==> config.mk <==
export PLATFORM = asap7
export DESIGN_NAME = gate_td_pipe
export DESIGN_NICKNAME = d
export VERILOG_FILES = /design/src/rtl/gate_td_pipe.sv
export SDC_FILE = /design/constraint.sdc
export NUM_CORES = 1
export LEC_CHECK = 0
export ABC_AREA = 1
export BUFFER_PORTS_ARGS = -buffer_cell BUFx2_ASAP7_75t_R
export CAP_MARGIN = 15
export CORE_MARGIN = 0.75
export CORE_UTILIZATION = 45
export CORNER = TC
export DETAILED_ROUTE_END_ITERATION = 16
export SETUP_SLACK_MARGIN = 50.0
export SYNTH_ARGS = -nofsm -noshare
export SYNTH_HDL_FRONTEND = slang
export SYNTH_SLANG_ARGS = --single-unit
export TNS_END_PERCENT = 50
==> constraint.sdc <==
# times in ps, capacitances in fF
create_clock -name clk -period 660 [get_ports clk]
set_clock_uncertainty 20 [all_clocks]
set_input_delay 66 -clock clk [delete_from_list [all_inputs] [get_ports clk]]
set_output_delay 66 -clock clk [all_outputs]
set_load 1 [all_outputs]
==> src/rtl/gate_td_pipe.sv <==
// rtl/gate_td_pipe.sv - WIDTH-bit selectable gate with transport/inertial output delay
module gate_td_pipe #(
  parameter int WIDTH  = 4,
  parameter int DELAY  = 3,
  parameter int GCNT_W = 8
) (
  input  logic              clk,
  input  logic              rst_n,
  input  logic [WIDTH-1:0]  a,
  input  logic [WIDTH-1:0]  b,
  input  logic [1:0]        mode,
  input  logic              inertial,
  output logic [WIDTH-1:0]  w,
  output logic              changed,
  output logic [GCNT_W-1:0] glitch_cnt
);

  localparam int CW = $clog2(DELAY) + 1;
  typedef logic [CW-1:0] cnt_t;

  logic [WIDTH-1:0] f;
  logic [WIDTH-1:0] stage   [DELAY];
  logic [WIDTH-1:0] stage_n [DELAY];
  cnt_t             cnt     [WIDTH];
  cnt_t             cnt_n   [WIDTH];
  logic             inertial_q;
  logic             reject;

  always_comb begin
    f = '0;
    case (mode)
      2'b00:   f = ~(a & b);
      2'b01:   f = a & b;
      2'b10:   f = a | b;
      default: f = a ^ b;
    endcase
  end

  // The last stage doubles as the output register in both delay modes.
  assign w = stage[DELAY-1];

  always_comb begin
    stage_n = stage;
    cnt_n   = cnt;
    reject  = 1'b0;
    if (inertial != inertial_q) begin
      // Mode switch: flush history to the current output and hold it.
      for (int j = 0; j < DELAY; j++) stage_n[j] = w;
      for (int i = 0; i < WIDTH; i++) cnt_n[i] = '0;
    end else if (!inertial_q) begin
      stage_n[0] = f;
      for (int j = 1; j < DELAY; j++) stage_n[j] = stage[j-1];
    end else begin
      for (int i = 0; i < WIDTH; i++) begin
        if (f[i] == w[i]) begin
          if (cnt[i] != '0) reject = 1'b1;
          cnt_n[i] = '0;
        end else if (cnt[i] == cnt_t'(DELAY - 1)) begin
          stage_n[DELAY-1][i] = f[i];
          cnt_n[i] = '0;
        end else begin
          cnt_n[i] = cnt[i] + cnt_t'(1);
        end
      end
    end
  end

  always_ff @(posedge clk or negedge rst_n) begin
    if (!rst_n) begin
      for (int j = 0; j < DELAY; j++) stage[j] <= '1;
      for (int i = 0; i < WIDTH; i++) cnt[i] <= '0;
      inertial_q <= 1'b0;
      changed    <= 1'b0;
      glitch_cnt <= '0;
    end else begin
      stage      <= stage_n;
      cnt        <= cnt_n;
      inertial_q <= inertial;
      changed    <= (stage_n[DELAY-1] != w);
      if (reject && (glitch_cnt != '1)) glitch_cnt <= glitch_cnt + GCNT_W'(1);
    end
  end

endmodule

==> results of run 1 <==
-- how the worst min path moves through the flow --
stage,endpoint,slack (ps),cells past startpoint
floorplan,stage[10],19,0
global placement,glitch_cnt[7],36,1
detailed placement,glitch_cnt[7],36,1
CTS,inertial_q,12,2
global route,inertial_q,10,2
finish,inertial_q,12,2
-- cells in the final DEF (no fill, tap or decap), types with 8 or more instances in the layout --
master / n
AND2x2: 8
AO221x1: 8
AOI21x1: 25
BUFx2: 32
DFFASRHQNx1: 34
INVx1: 45
NAND2x1: 34
NAND3x1: 9
NOR2x1: 27
OAI21x1: 31
OAI22x1: 8
TIEHIx1: 34
XOR2x2: 9
-- kinds of logic after synthesis --
family                 after synthesis
buffers and inverters               66
other                                1
flip-flops                          34
AO/OA/AOI/OAI                       86
AND/OR/NAND/NOR                    108
XOR/XNOR                            12
-- stage by stage --
step	worst slack, ps	hold slack (ps)	util	instances
after floorplan	339	19.3	-	340
after global placement	221	35.6	0.507	418
after detailed placement	216	36.4	0.507	418
after CTS	211	12.1	0.517	427
after global routing	190	9.62	0.517	427
final	205	12.2	0.517	427
-- sequential cells by signal, summed over array words and instances, names as in the netlist --
register / cells
stage: 8
changed: 1
inertial_q: 1
cnt: 12
w: 4
glitch_cnt: 8
-- worst reg2reg max path: stages (launching register included) --
cell	delay, ps
DFFASRHQNx1	76
INVx1	30
NOR2x1	81
NOR2x1	99
NAND2x1	40
OAI21x1	19
AOI21x1	21
XOR2x2	27
AOI21x1	10
NAND2x1	15
-- area by class of cell --
| cell class | instances | area [µm²] | share of cell area |
|---|---|---|---|
| well taps | 68 | 1.98 | 0.0444 |
| clock buffers | 8 | 0.816 | 0.0183 |
| flip-flops and latches | 34 | 12.9 | 0.289 |
| inverters | 51 | 2.42 | 0.0542 |
| repair buffers | 26 | 1.90 | 0.0425 |
| tie cells | 34 | 1.49 | 0.0333 |
| multi-input cells | 206 | 23.1 | 0.518 |
-- layer usage --
layer  up-vias  track usage  share of wire
M6           0            0              0
M2        1550        0.185           0.43
M4          12       0.0190          0.063
M3          90        0.149           0.49
M1        1073            -              -
M7           -            0              0
M5           0       0.0145          0.013
-- power groups by stage --
stage	logic, µW	registers (µW)	clock network [µW]
3_5_place_dp	119	82.6	0
3_3_place_gp	118	82.9	0
4_1_cts	119	81.2	42.4
6_report	118	81.2	41.6
5_1_grt	125	82.2	44.3
2_1_floorplan	107	77.5	0
==> summary.txt, run 1 <==
Floorplanning
  • Top-level I/O count: 26
  • Rows: 34
  • Initial Utilization: 0.464
  • Die H: 10.9 µm
  • Chip Width: 10.9 µm
  • Core Area: 86.3 µm²
  • DIE AREA: 119 µm²

Logic synthesis
  • Commonest cells post-synth: INVx1 (45), DFFASRHQNx1 (34), NAND2x1 (34), OAI21x1 (31), NOR2x1 (27)
  • Top cells by area, synth: DFFASRHQNx1 (32%), OAI21x1 (9.0%), NAND2x1 (7.4%)
  • Synth async-reset ratio: 1.00
  • Post-synthesis simple-gate area fraction: 0.272
  • Yosys top cell by area: DFFASRHQNx1
  • Synthesized cell area: 40.0 µm²
  • Ys flop type: DFFASRHQNx1
  • Post-synthesis compound-gate area fraction: 0.257
  • Post-synth top area share: 0.322
  • Yosys reg bits: 34
  • Synth Warn #: 1
  • Adder-Cell Fraction of Synth Area: 0
  • Cells after Synth: 307
  • Largest family of logic cells by synthesized area: simple AND/OR/NAND/NOR gates
  • Xor/xnor share of the synthesized area: 0.0485
  • Count leader, synth: INVx1
  • Syn avg cell area: 0.130 µm²
  • Register area share after synthesis: 0.322
  • Synth unique cells: 34

Flow run
  • Max-Cap Viols: 0

Setup path
  • Max FO, Critical Path: 24
  • CP startpoint kind: register
  • Worst reg2reg path depth: 9
  • Cell Chain, Critical Path: INVx1, NOR2x1, NOR2x1, NAND2x1, OAI21x1, AOI21x1, XOR2x2, AOI21x1, NAND2x1
  • Worst Setup EP: changed
  • Max incr delay on CP: 94 ps
  • FF-to-FF End: changed
  • Req. time, crit path: 675 ps
  • WP data arrival: 470 ps
  • Critical path class: reg -> reg
  • Reg-to-reg slack, setup: 205 ps
  • CP top delay family: simple AND/OR/NAND/NOR gates
  • Critical Path End Type: register
  • CP max stage cell: NOR2x1
  • Worst path depth: 9
  • WP buf/inv: 1
  • Critical path origin: inertial_q
  • FF-to-FF Start: inertial_q

Outcome
  • Status: finished clean

Timing
  • Worst-Margin Slew: 182 ps
  • RSZ-0062 raised after global routing: false
  • Fin crit share: 0.690
  • Final hold vios: 0
  • Fin crit period: 455 ps
  • Fmax: 2200 MHz
  • Setup tns final: 0 ps
  • Final setup violation count: 0
  • Fin. max-slew vios: 0
  • Rel. slew slack: 0.432

Clock tree
  • Hold bufs inserted after CTS: 1
  • # Post-CTS Setup Buffers: 0
  • CTS Buf Count: 5
  • Clock root cell: BUFx2
  • CTS tree: done
  • Clock Sinks: 34
  • Clock Latency Late Sink: 52 ps
  • Max Root-Sink Buffers: 2
  • Clock transition at path regs: 34 ps
  • Post-cts resize count: 0
  • Htree depth: 2

Placement
  • Dpl cell area: 43.7 µm²
  • Buffers added on ports: 25
  • Routability cong.: 0.556
  • Detailed Place HPWL: 566 µm

Power
  • Sw frac: 0.437
  • Clock power frac: 0.173
  • Design Power: 241 µW
  • Power Internal: 136 µW
  • P_leak: 0.0290 µW
  • Sequential share of power: 0.337
  • P_sw: 105 µW
  • Logic pwr share: 0.491
  • VDD IR-drop max: 1450 µV
  • Pwr per Cell Area: 5400 mW/mm²

Route
  • Via Count: 2,725
  • Routed wire length: 709 µm
  • M4 WL post-DR: 45 µm
  • WL M3: 348 µm
  • Antenna Violating Nets Remaining: 0
  • Vias per std cell: 6.38
  • DR WL/cell: 1.66 µm
  • DRT M2 WL: 306 µm
  • Pre-antenna DRT Iters: 3
  • Initial DRC Count: 47
  • Drt drc: 0

Finish
  • Layout cell share with drive strength beyond 1: 0.201
  • Antenna diodes: 0
  • Filler instances: 502
  • Final Cell Area: 44.6 µm²
  • Final-stage net count: 371
  • Area growth, synth to finish: 11.5%

Global routing
  • First-pass GRT wire length: 1190 µm
  • Vias in the first global route: 2,441
  • Largest net degree at the start of global routing: 35
  • GRT Total Usage: 0.0757
  • Gr ovfl total: 0

Hold path
  • Hold Path Class: in -> reg
  • HP Start: inertial
(Power assumes the default switching activity.)
==> inputs of run 2 (changes only) <==
--- a/config.mk
+++ b/config.mk
@@ -5,13 +5,14 @@
 export SDC_FILE = /design/constraint.sdc
 export NUM_CORES = 1
 export LEC_CHECK = 0
-export ABC_AREA = 1
+export ABC_AREA = 0
 export BUFFER_PORTS_ARGS = -buffer_cell BUFx2_ASAP7_75t_R
 export CAP_MARGIN = 15
 export CORE_MARGIN = 0.75
 export CORE_UTILIZATION = 45
 export CORNER = TC
 export DETAILED_ROUTE_END_ITERATION = 16
+export PLACE_DENSITY = 0.65
 export SETUP_SLACK_MARGIN = 50.0
 export SYNTH_ARGS = -nofsm -noshare
 export SYNTH_HDL_FRONTEND = slang
==> constraint.sdc (replaced) <==
# times in ps, capacitances in fF
create_clock -name clk -period 475 [get_ports clk]
set_clock_uncertainty 20 [all_clocks]
set_input_delay 47.5 -clock clk [delete_from_list [all_inputs] [get_ports clk]]
set_output_delay 47.5 -clock clk [all_outputs]
set_load 1 [all_outputs]
==> run 2 against run 1 <==
Effect of this change:
- the run now ends with negative hold slack unresolved
- combinational power grew 5%
- power increased by 24%
- highest routed layer unchanged
- largest power group unchanged
- final cell count fell by 15%
- critical endpoint is now glitch_cnt[6]
==> summary.txt, run 2 <==
Outcome
  • Status: finished with violations
  • Failing checks: negative hold slack

Floorplanning
  • Chip Width: 10.1 µm
  • Initial Utilization: 0.462
  • Die H: 10.1 µm
  • DIE AREA: 101 µm²
  • Top-level I/O count: 26
  • Core Area: 71.4 µm²
  • Rows: 31

Finish
  • Final design utilization: 0.532
  • Largest registers: cnt: 12 flops, glitch_cnt: 8 flops, stage: 8 flops
  • Final Cell Area: 38.0 µm²
  • Largest reg by FF count: cnt
  • Antenna diodes: 0
  • Layout cell share with drive strength beyond 1: 0.267
  • Area growth, synth to finish: 15.3%
  • Number of flip-flops in the largest register: 12
  • Most common cell after layout, fill and taps aside: INVx1
  • Final-stage net count: 312
  • Commonest cells after routing, fill and taps aside: INVx1 (37), DFFASRHQNx1 (34), TIEHIx1 (34)

Clock tree
  • Clock transition at path regs: 32 ps
  • Clock Latency Late Sink: 51 ps
  • Htree depth: 2
  • Post-cts resize count: 0
  • Clock root cell: BUFx2
  • CTS Buf Count: 5
  • Max Root-Sink Buffers: 2
  • # Post-CTS Setup Buffers: 0
  • Clock Sinks: 34
  • CTS tree: done

Flow run
  • Max-Cap Viols: 0

Setup path
  • CP max stage cell: DFFASRHQNx1
  • CP startpoint kind: register
  • Req. time, crit path: 488 ps
  • FF-to-FF End: glitch_cnt[6]
  • Critical Path End Type: register
  • WP buf/inv: 1
  • Worst Setup EP: glitch_cnt[6]
  • Max incr delay on CP: 84 ps
  • Critical path origin: w[1]
  • Critical path class: reg -> reg
  • Max FO, Critical Path: 5
  • Cell Chain, Critical Path: INVx1, AO21x1, AO33x2, OA31x2, AND4x2, XNOR2x1
  • Worst path depth: 6
  • FF-to-FF Start: w[1]
  • CP top delay family: compound AO/OA/AOI/OAI gates
  • WP data arrival: 346 ps
  • Reg-to-reg slack, setup: 142 ps
  • Worst reg2reg path depth: 6

Logic synthesis
  • Top cells by area, synth: DFFASRHQNx1 (39%), AO21x1 (6.9%), INVx1 (4.9%)
  • Synth unique cells: 36
  • Register area share after synthesis: 0.391
  • Syn avg cell area: 0.135 µm²
  • Commonest cells post-synth: INVx1 (37), DFFASRHQNx1 (34), AO21x1 (26), NAND2x1 (17), AND3x1 (12)
  • Synth async-reset ratio: 1.00
  • Count leader, synth: INVx1
  • Yosys top cell by area: DFFASRHQNx1
  • Synth Warn #: 1
  • Cells after Synth: 244
  • Ys flop type: DFFASRHQNx1
  • Post-synth top area share: 0.391
  • Synthesized cell area: 33.0 µm²
  • Yosys reg bits: 34

Hold path
  • Hold Path Class: in -> async

Timing
  • Fin. max-slew vios: 0
  • Final hold vios: 1
  • Setup tns final: 0 ps
  • Worst setup margin: 142 ps
  • Fin crit period: 333 ps
  • Fmax: 3000 MHz
  • Min Hold Slack: -0.637 ps
  • RSZ-0062 raised after global routing: false
  • Rel. slew slack: 0.465
  • Worst-Margin Slew: 171 ps
  • Final setup violation count: 0
  • Fin crit share: 0.701

Route
  • Vias per std cell: 6.74
  • Antenna Violating Nets Remaining: 0
  • Via Count: 2,440
  • DR WL/cell: 1.63 µm
  • Pre-antenna DRT Iters: 3
  • Initial DRC Count: 52
  • Routed wire length: 589 µm
  • Drt drc: 0

Placement
  • Detailed Place HPWL: 447 µm
  • Buffers added on ports: 25
  • Dpl cell area: 37.1 µm²
  • Routability cong.: 0.566
  • Dpl ws: 126 ps

Power
  • P_sw: 111 µW
  • Pwr per Cell Area: 7870 mW/mm²
  • P_leak: 0.0249 µW
  • Logic pwr share: 0.413
  • VDD IR-drop max: 1610 µV
  • Sw frac: 0.371
  • Sequential share of power: 0.399
  • Power Internal: 188 µW
  • Design Power: 299 µW
  • Clock power frac: 0.188

Global routing
  • Vias in the first global route: 2,168
  • GRT Total Usage: 0.0752
  • Largest net degree at the start of global routing: 35
  • Gr ovfl total: 0
  • First-pass GRT wire length: 983 µm
## run 2: cell count changes in the layout (fill, tap and decap cells not counted), moves of 6 or more
cell and change:
INVx1 -8, AO21x1 +21, OAI22x1 -7, AOI21x1 -22, AO32x1 +8, OA211x2 +8, NOR2x1 -19, OA21x2 +6
OAI21x1 -31, XOR2x2 -8, NAND2x1 -17
## run 2: metal layers
metal  global-route usage  part of all wire  wire (µm)
M3                  0.146              0.49        288
M7                      0                 0          0
M6                      0                 0          0
M2                  0.186              0.42        245
M4                 0.0191             0.078         46
M5                 0.0169             0.015          9
## run 2: how the worst min path moves through the flow
stage | start | endpoint | cells after the start
5_1_grt | rst_n | cnt[0] | 1
2_1_floorplan | rst_n | stage[10] | 0
3_3_place_gp | glitch_cnt[5] | glitch_cnt[5] | 1
3_5_place_dp | glitch_cnt[5] | glitch_cnt[5] | 1
6_report | rst_n | cnt[1] | 1
4_1_cts | rst_n | cnt[1] | 1
## run 2: stage by stage
step           instances  hold slack, ps
2_1_floorplan        277           0.832
3_3_place_gp         353            41.4
3_5_place_dp         353            41.9
4_1_cts              362            2.77
5_1_grt              362            3.81
6_report             362          -0.637
## run 2: power by group through the flow
| stage | combinational (µW) | sequential [µW] | clock (µW) |
|---|---|---|---|
| after floorplan | 100 | 119 | 0 |
| after global placement | 123 | 121 | 0 |
| after detailed placement | 123 | 122 | 0 |
| after CTS | 124 | 119 | 57.2 |
| after global routing | 131 | 122 | 60.1 |
| final | 124 | 119 | 56.4 |
## run 2: worst reg2reg max path: cells and delay by family, from the launching register on
kind                   cells  stage delay [ps]
buffers and inverters      1               38
AND/OR/NAND/NOR            1               44
flip-flops                 1               84
AO/OA/AOI/OAI              3              106
XOR/XNOR                   1               23
## run 2: logic make-up after synthesis
kind of cell | Yosys count | synth area share
compound gates | 77 | 0.261
simple gates | 73 | 0.219
buf+inv | 50 | 0.0814
flops | 34 | 0.391
xor+xnor | 9 | 0.0456
other cells | 1 | 0.00133
## run 2: layout make-up
class	instances	area, µm²
Fill cell	424	33.4
Inverter	38	1.68
Multi-Input combinational cell	159	17.4
Clock buffer	8	0.816
Tie cell	34	1.49
Sequential cell	34	12.9
Tap cell	62	1.81
Timing Repair Buffer	27	1.98
## run 2: timing repair
item,CTS,global route
hold endpoints to repair,1,0
hold buffers,1,0
endpoints found under the setup margin,0,0
==> inputs of run 3 (changes only) <==
==> constraint.sdc (replaced) <==
# times in ps, capacitances in fF
create_clock -name clk -period 345 [get_ports clk]
set_clock_uncertainty 20 [all_clocks]
set_input_delay 34.5 -clock clk [delete_from_list [all_inputs] [get_ports clk]]
set_output_delay 34.5 -clock clk [all_outputs]
set_load 1 [all_outputs]
==> run 3 against run 2 <==
Effect of this change:
- the flow still finishes with violations (negative hold slack)
- first-iteration DRC count is 100% higher
- critical path type unchanged
- routed wire length is 1.9% higher
- largest cell class unchanged
- worst hold slack worse by 0.63 ps
- combinational power up 60%
- setup slack worse by 100 ps
- largest power group unchanged
- critical path depth up 1
==> summary.txt, run 3 (synthesis gave the netlist of run 2 again) <==
Outcome
  • Status: finished with violations
  • Failing checks: negative hold slack

Route
  • Via Count: 2,450
  • Max layer used: M5
  • Routed wire length: 600 µm
  • Vias per std cell: 6.52
  • Antenna Violating Nets Remaining: 0
  • DR WL/cell: 1.60 µm
  • DRT M2 WL: 239 µm
  • Pre-antenna DRT Iters: 4
  • Initial DRC Count: 106
  • Drt drc: 0
  • WL M3: 294 µm
  • M4 WL post-DR: 54 µm

Setup path
  • WP buf/inv: 0
  • Cell Chain, Critical Path: OR5x1, OR3x1, NOR2x1, NOR2x1, OA31x2, AND3x1, XNOR2x2
  • Critical Path End Type: register
  • WP data arrival: 330 ps
  • CP max stage cell: DFFASRHQNx1
  • CP startpoint kind: register
  • Req. time, crit path: 367 ps
  • Critical path class: reg -> reg
  • CP top delay family: simple AND/OR/NAND/NOR gates
  • Max FO, Critical Path: 5
  • Max incr delay on CP: 67 ps
  • CP most frequent cell: NOR2x1

Power
  • P_leak: 0.0268 µW
  • Pwr per Cell Area: 11,000 mW/mm²
  • Power Internal: 274 µW
  • Logic pwr share: 0.459
  • Clock power frac: 0.183
  • Sw frac: 0.368
  • VDD IR-drop max: 2320 µV
  • Sequential share of power: 0.358
  • P_sw: 160 µW

Finish
  • Final-stage net count: 326
  • Final non-filler cell total: 376
  • Largest registers: cnt: 12 flops, glitch_cnt: 8 flops, stage: 8 flops
  • Most common cell after layout, fill and taps aside: INVx1
  • Layout cell share with drive strength beyond 1: 0.312
  • Commonest cells after routing, fill and taps aside: INVx1 (35), DFFASRHQNx1 (34), TIEHIx1 (34)
  • Largest reg by FF count: cnt
  • Number of flip-flops in the largest register: 12
  • Antenna diodes: 0
  • Area growth, synth to finish: 19.7%
  • Final Cell Area: 39.5 µm²

Clock tree
  • Htree depth: 2
  • CTS Buf Count: 5
  • CTS tree: done
  • Clock Sinks: 34
  • Clock Latency Late Sink: 53 ps
  • Clock root cell: BUFx2
  • Max Root-Sink Buffers: 2
  • Clock transition at path regs: 35 ps

Timing
  • Setup tns final: 0 ps
  • Fin crit period: 308 ps
  • Worst-Margin Slew: 174 ps
  • Fmax: 3250 MHz
  • Fin. max-slew vios: 0
  • Final setup violation count: 0
  • Fin crit share: 0.893
  • RSZ-0062 raised after global routing: true
  • Min Hold Slack: -1.27 ps
  • Rel. slew slack: 0.455
  • Final hold vios: 1

Placement
  • Dpl cell area: 38.2 µm²
  • Placed Instances: 363
  • Routability cong.: 0.540
  • Buffers added on ports: 25
  • Detailed Place HPWL: 464 µm

Floorplanning
  • Initial Utilization: 0.462
  • Chip Width: 10.1 µm
  • Rows: 31
  • DIE AREA: 101 µm²
  • Core Area: 71.4 µm²
  • Die H: 10.1 µm
  • Top-level I/O count: 26

Global routing
  • First-pass GRT wire length: 1020 µm
  • Gr ovfl total: 0
  • Largest net degree at the start of global routing: 35
  • GRT Total Usage: 0.0784
  • Vias in the first global route: 2,241

Flow run
  • Max-Cap Viols: 0

Hold path
  • Hold Path Class: in -> async
run 3: cell types whose count changed in the layout (fill, tap and decap cells not counted):
cell     change
BUFx3       +13
NAND2x1      -1
INVx1        -2
NAND3x1      -1
NAND3x2      +1
INVx4        +1
NAND2x2      +1
INVx2        +2
run 3: power by group through the flow:
| stage | Combinational [µW] | Sequential, µW | Clock, µW |
|---|---|---|---|
| after global routing | 211 | 157 | 83.7 |
| after CTS | 199 | 155 | 81.1 |
| final | 199 | 155 | 79.4 |
| after global placement | 191 | 160 | 0 |
| after detailed placement | 192 | 160 | 0 |
| after floorplan | 140 | 164 | 0 |
run 3: per-layer routing:
layer	up-vias	GRT usage
M1	952	-
M2	1348	0.193
M3	131	0.155
M4	19	0.0158
M5	0	0.0191
M6	0	0
M7	-	0
run 3: stage by stage:
step	utilization	setup slack, ps	total power [µW]	hold slack (ps)
detailed placement	0.535	7.59	352	41.4
global route	0.552	27.0	451	2.84
finish	0.552	37.1	433	-1.27
global placement	0.535	10.7	351	41.6
CTS	0.551	35.1	435	3.01
floorplan	-	40.3	303	-12.2
run 3: area by class of cell:
cell class,instances,area (µm²)
clock inverters,1,0.0875
repair buffers,41,3.19
multi-input cells,159,17.5
tie cells,34,1.49
fillers,423,32.0
flip-flops and latches,34,12.9
clock buffers,7,0.744
inverters,38,1.71
well taps,62,1.81
run 3: timing repair:
| action | 4_1_cts | 5_1_grt |
|---|---|---|
| endpoints found under the hold margin | 23 | 0 |
| setup buffers | 2 | 1 |
| hold buffers | 2 | 0 |
| gates resized for setup | 0 | 0 |
| pin swaps | 4 | 2 |
| setup endpoints to repair | 6 | 8 |
run 3: path summary, 6_finish.rpt:
| check | from | endpoint | slack (ps) | cells past startpoint |
|---|---|---|---|---|
| worst min-delay path | rst_n | cnt[1] | -1 | 2 |
| worst max-delay path | glitch_cnt[1] | glitch_cnt[2] | 37 | 7 |
| worst min register to register | glitch_cnt[7] | glitch_cnt[7] | 39 | 1 |
| min in group clk | inertial | inertial_q | 11 | 3 |
| max in group asynchronous | rst_n | w[1] | 222 | 2 |
| worst max register to register | glitch_cnt[1] | glitch_cnt[2] | 37 | 7 |
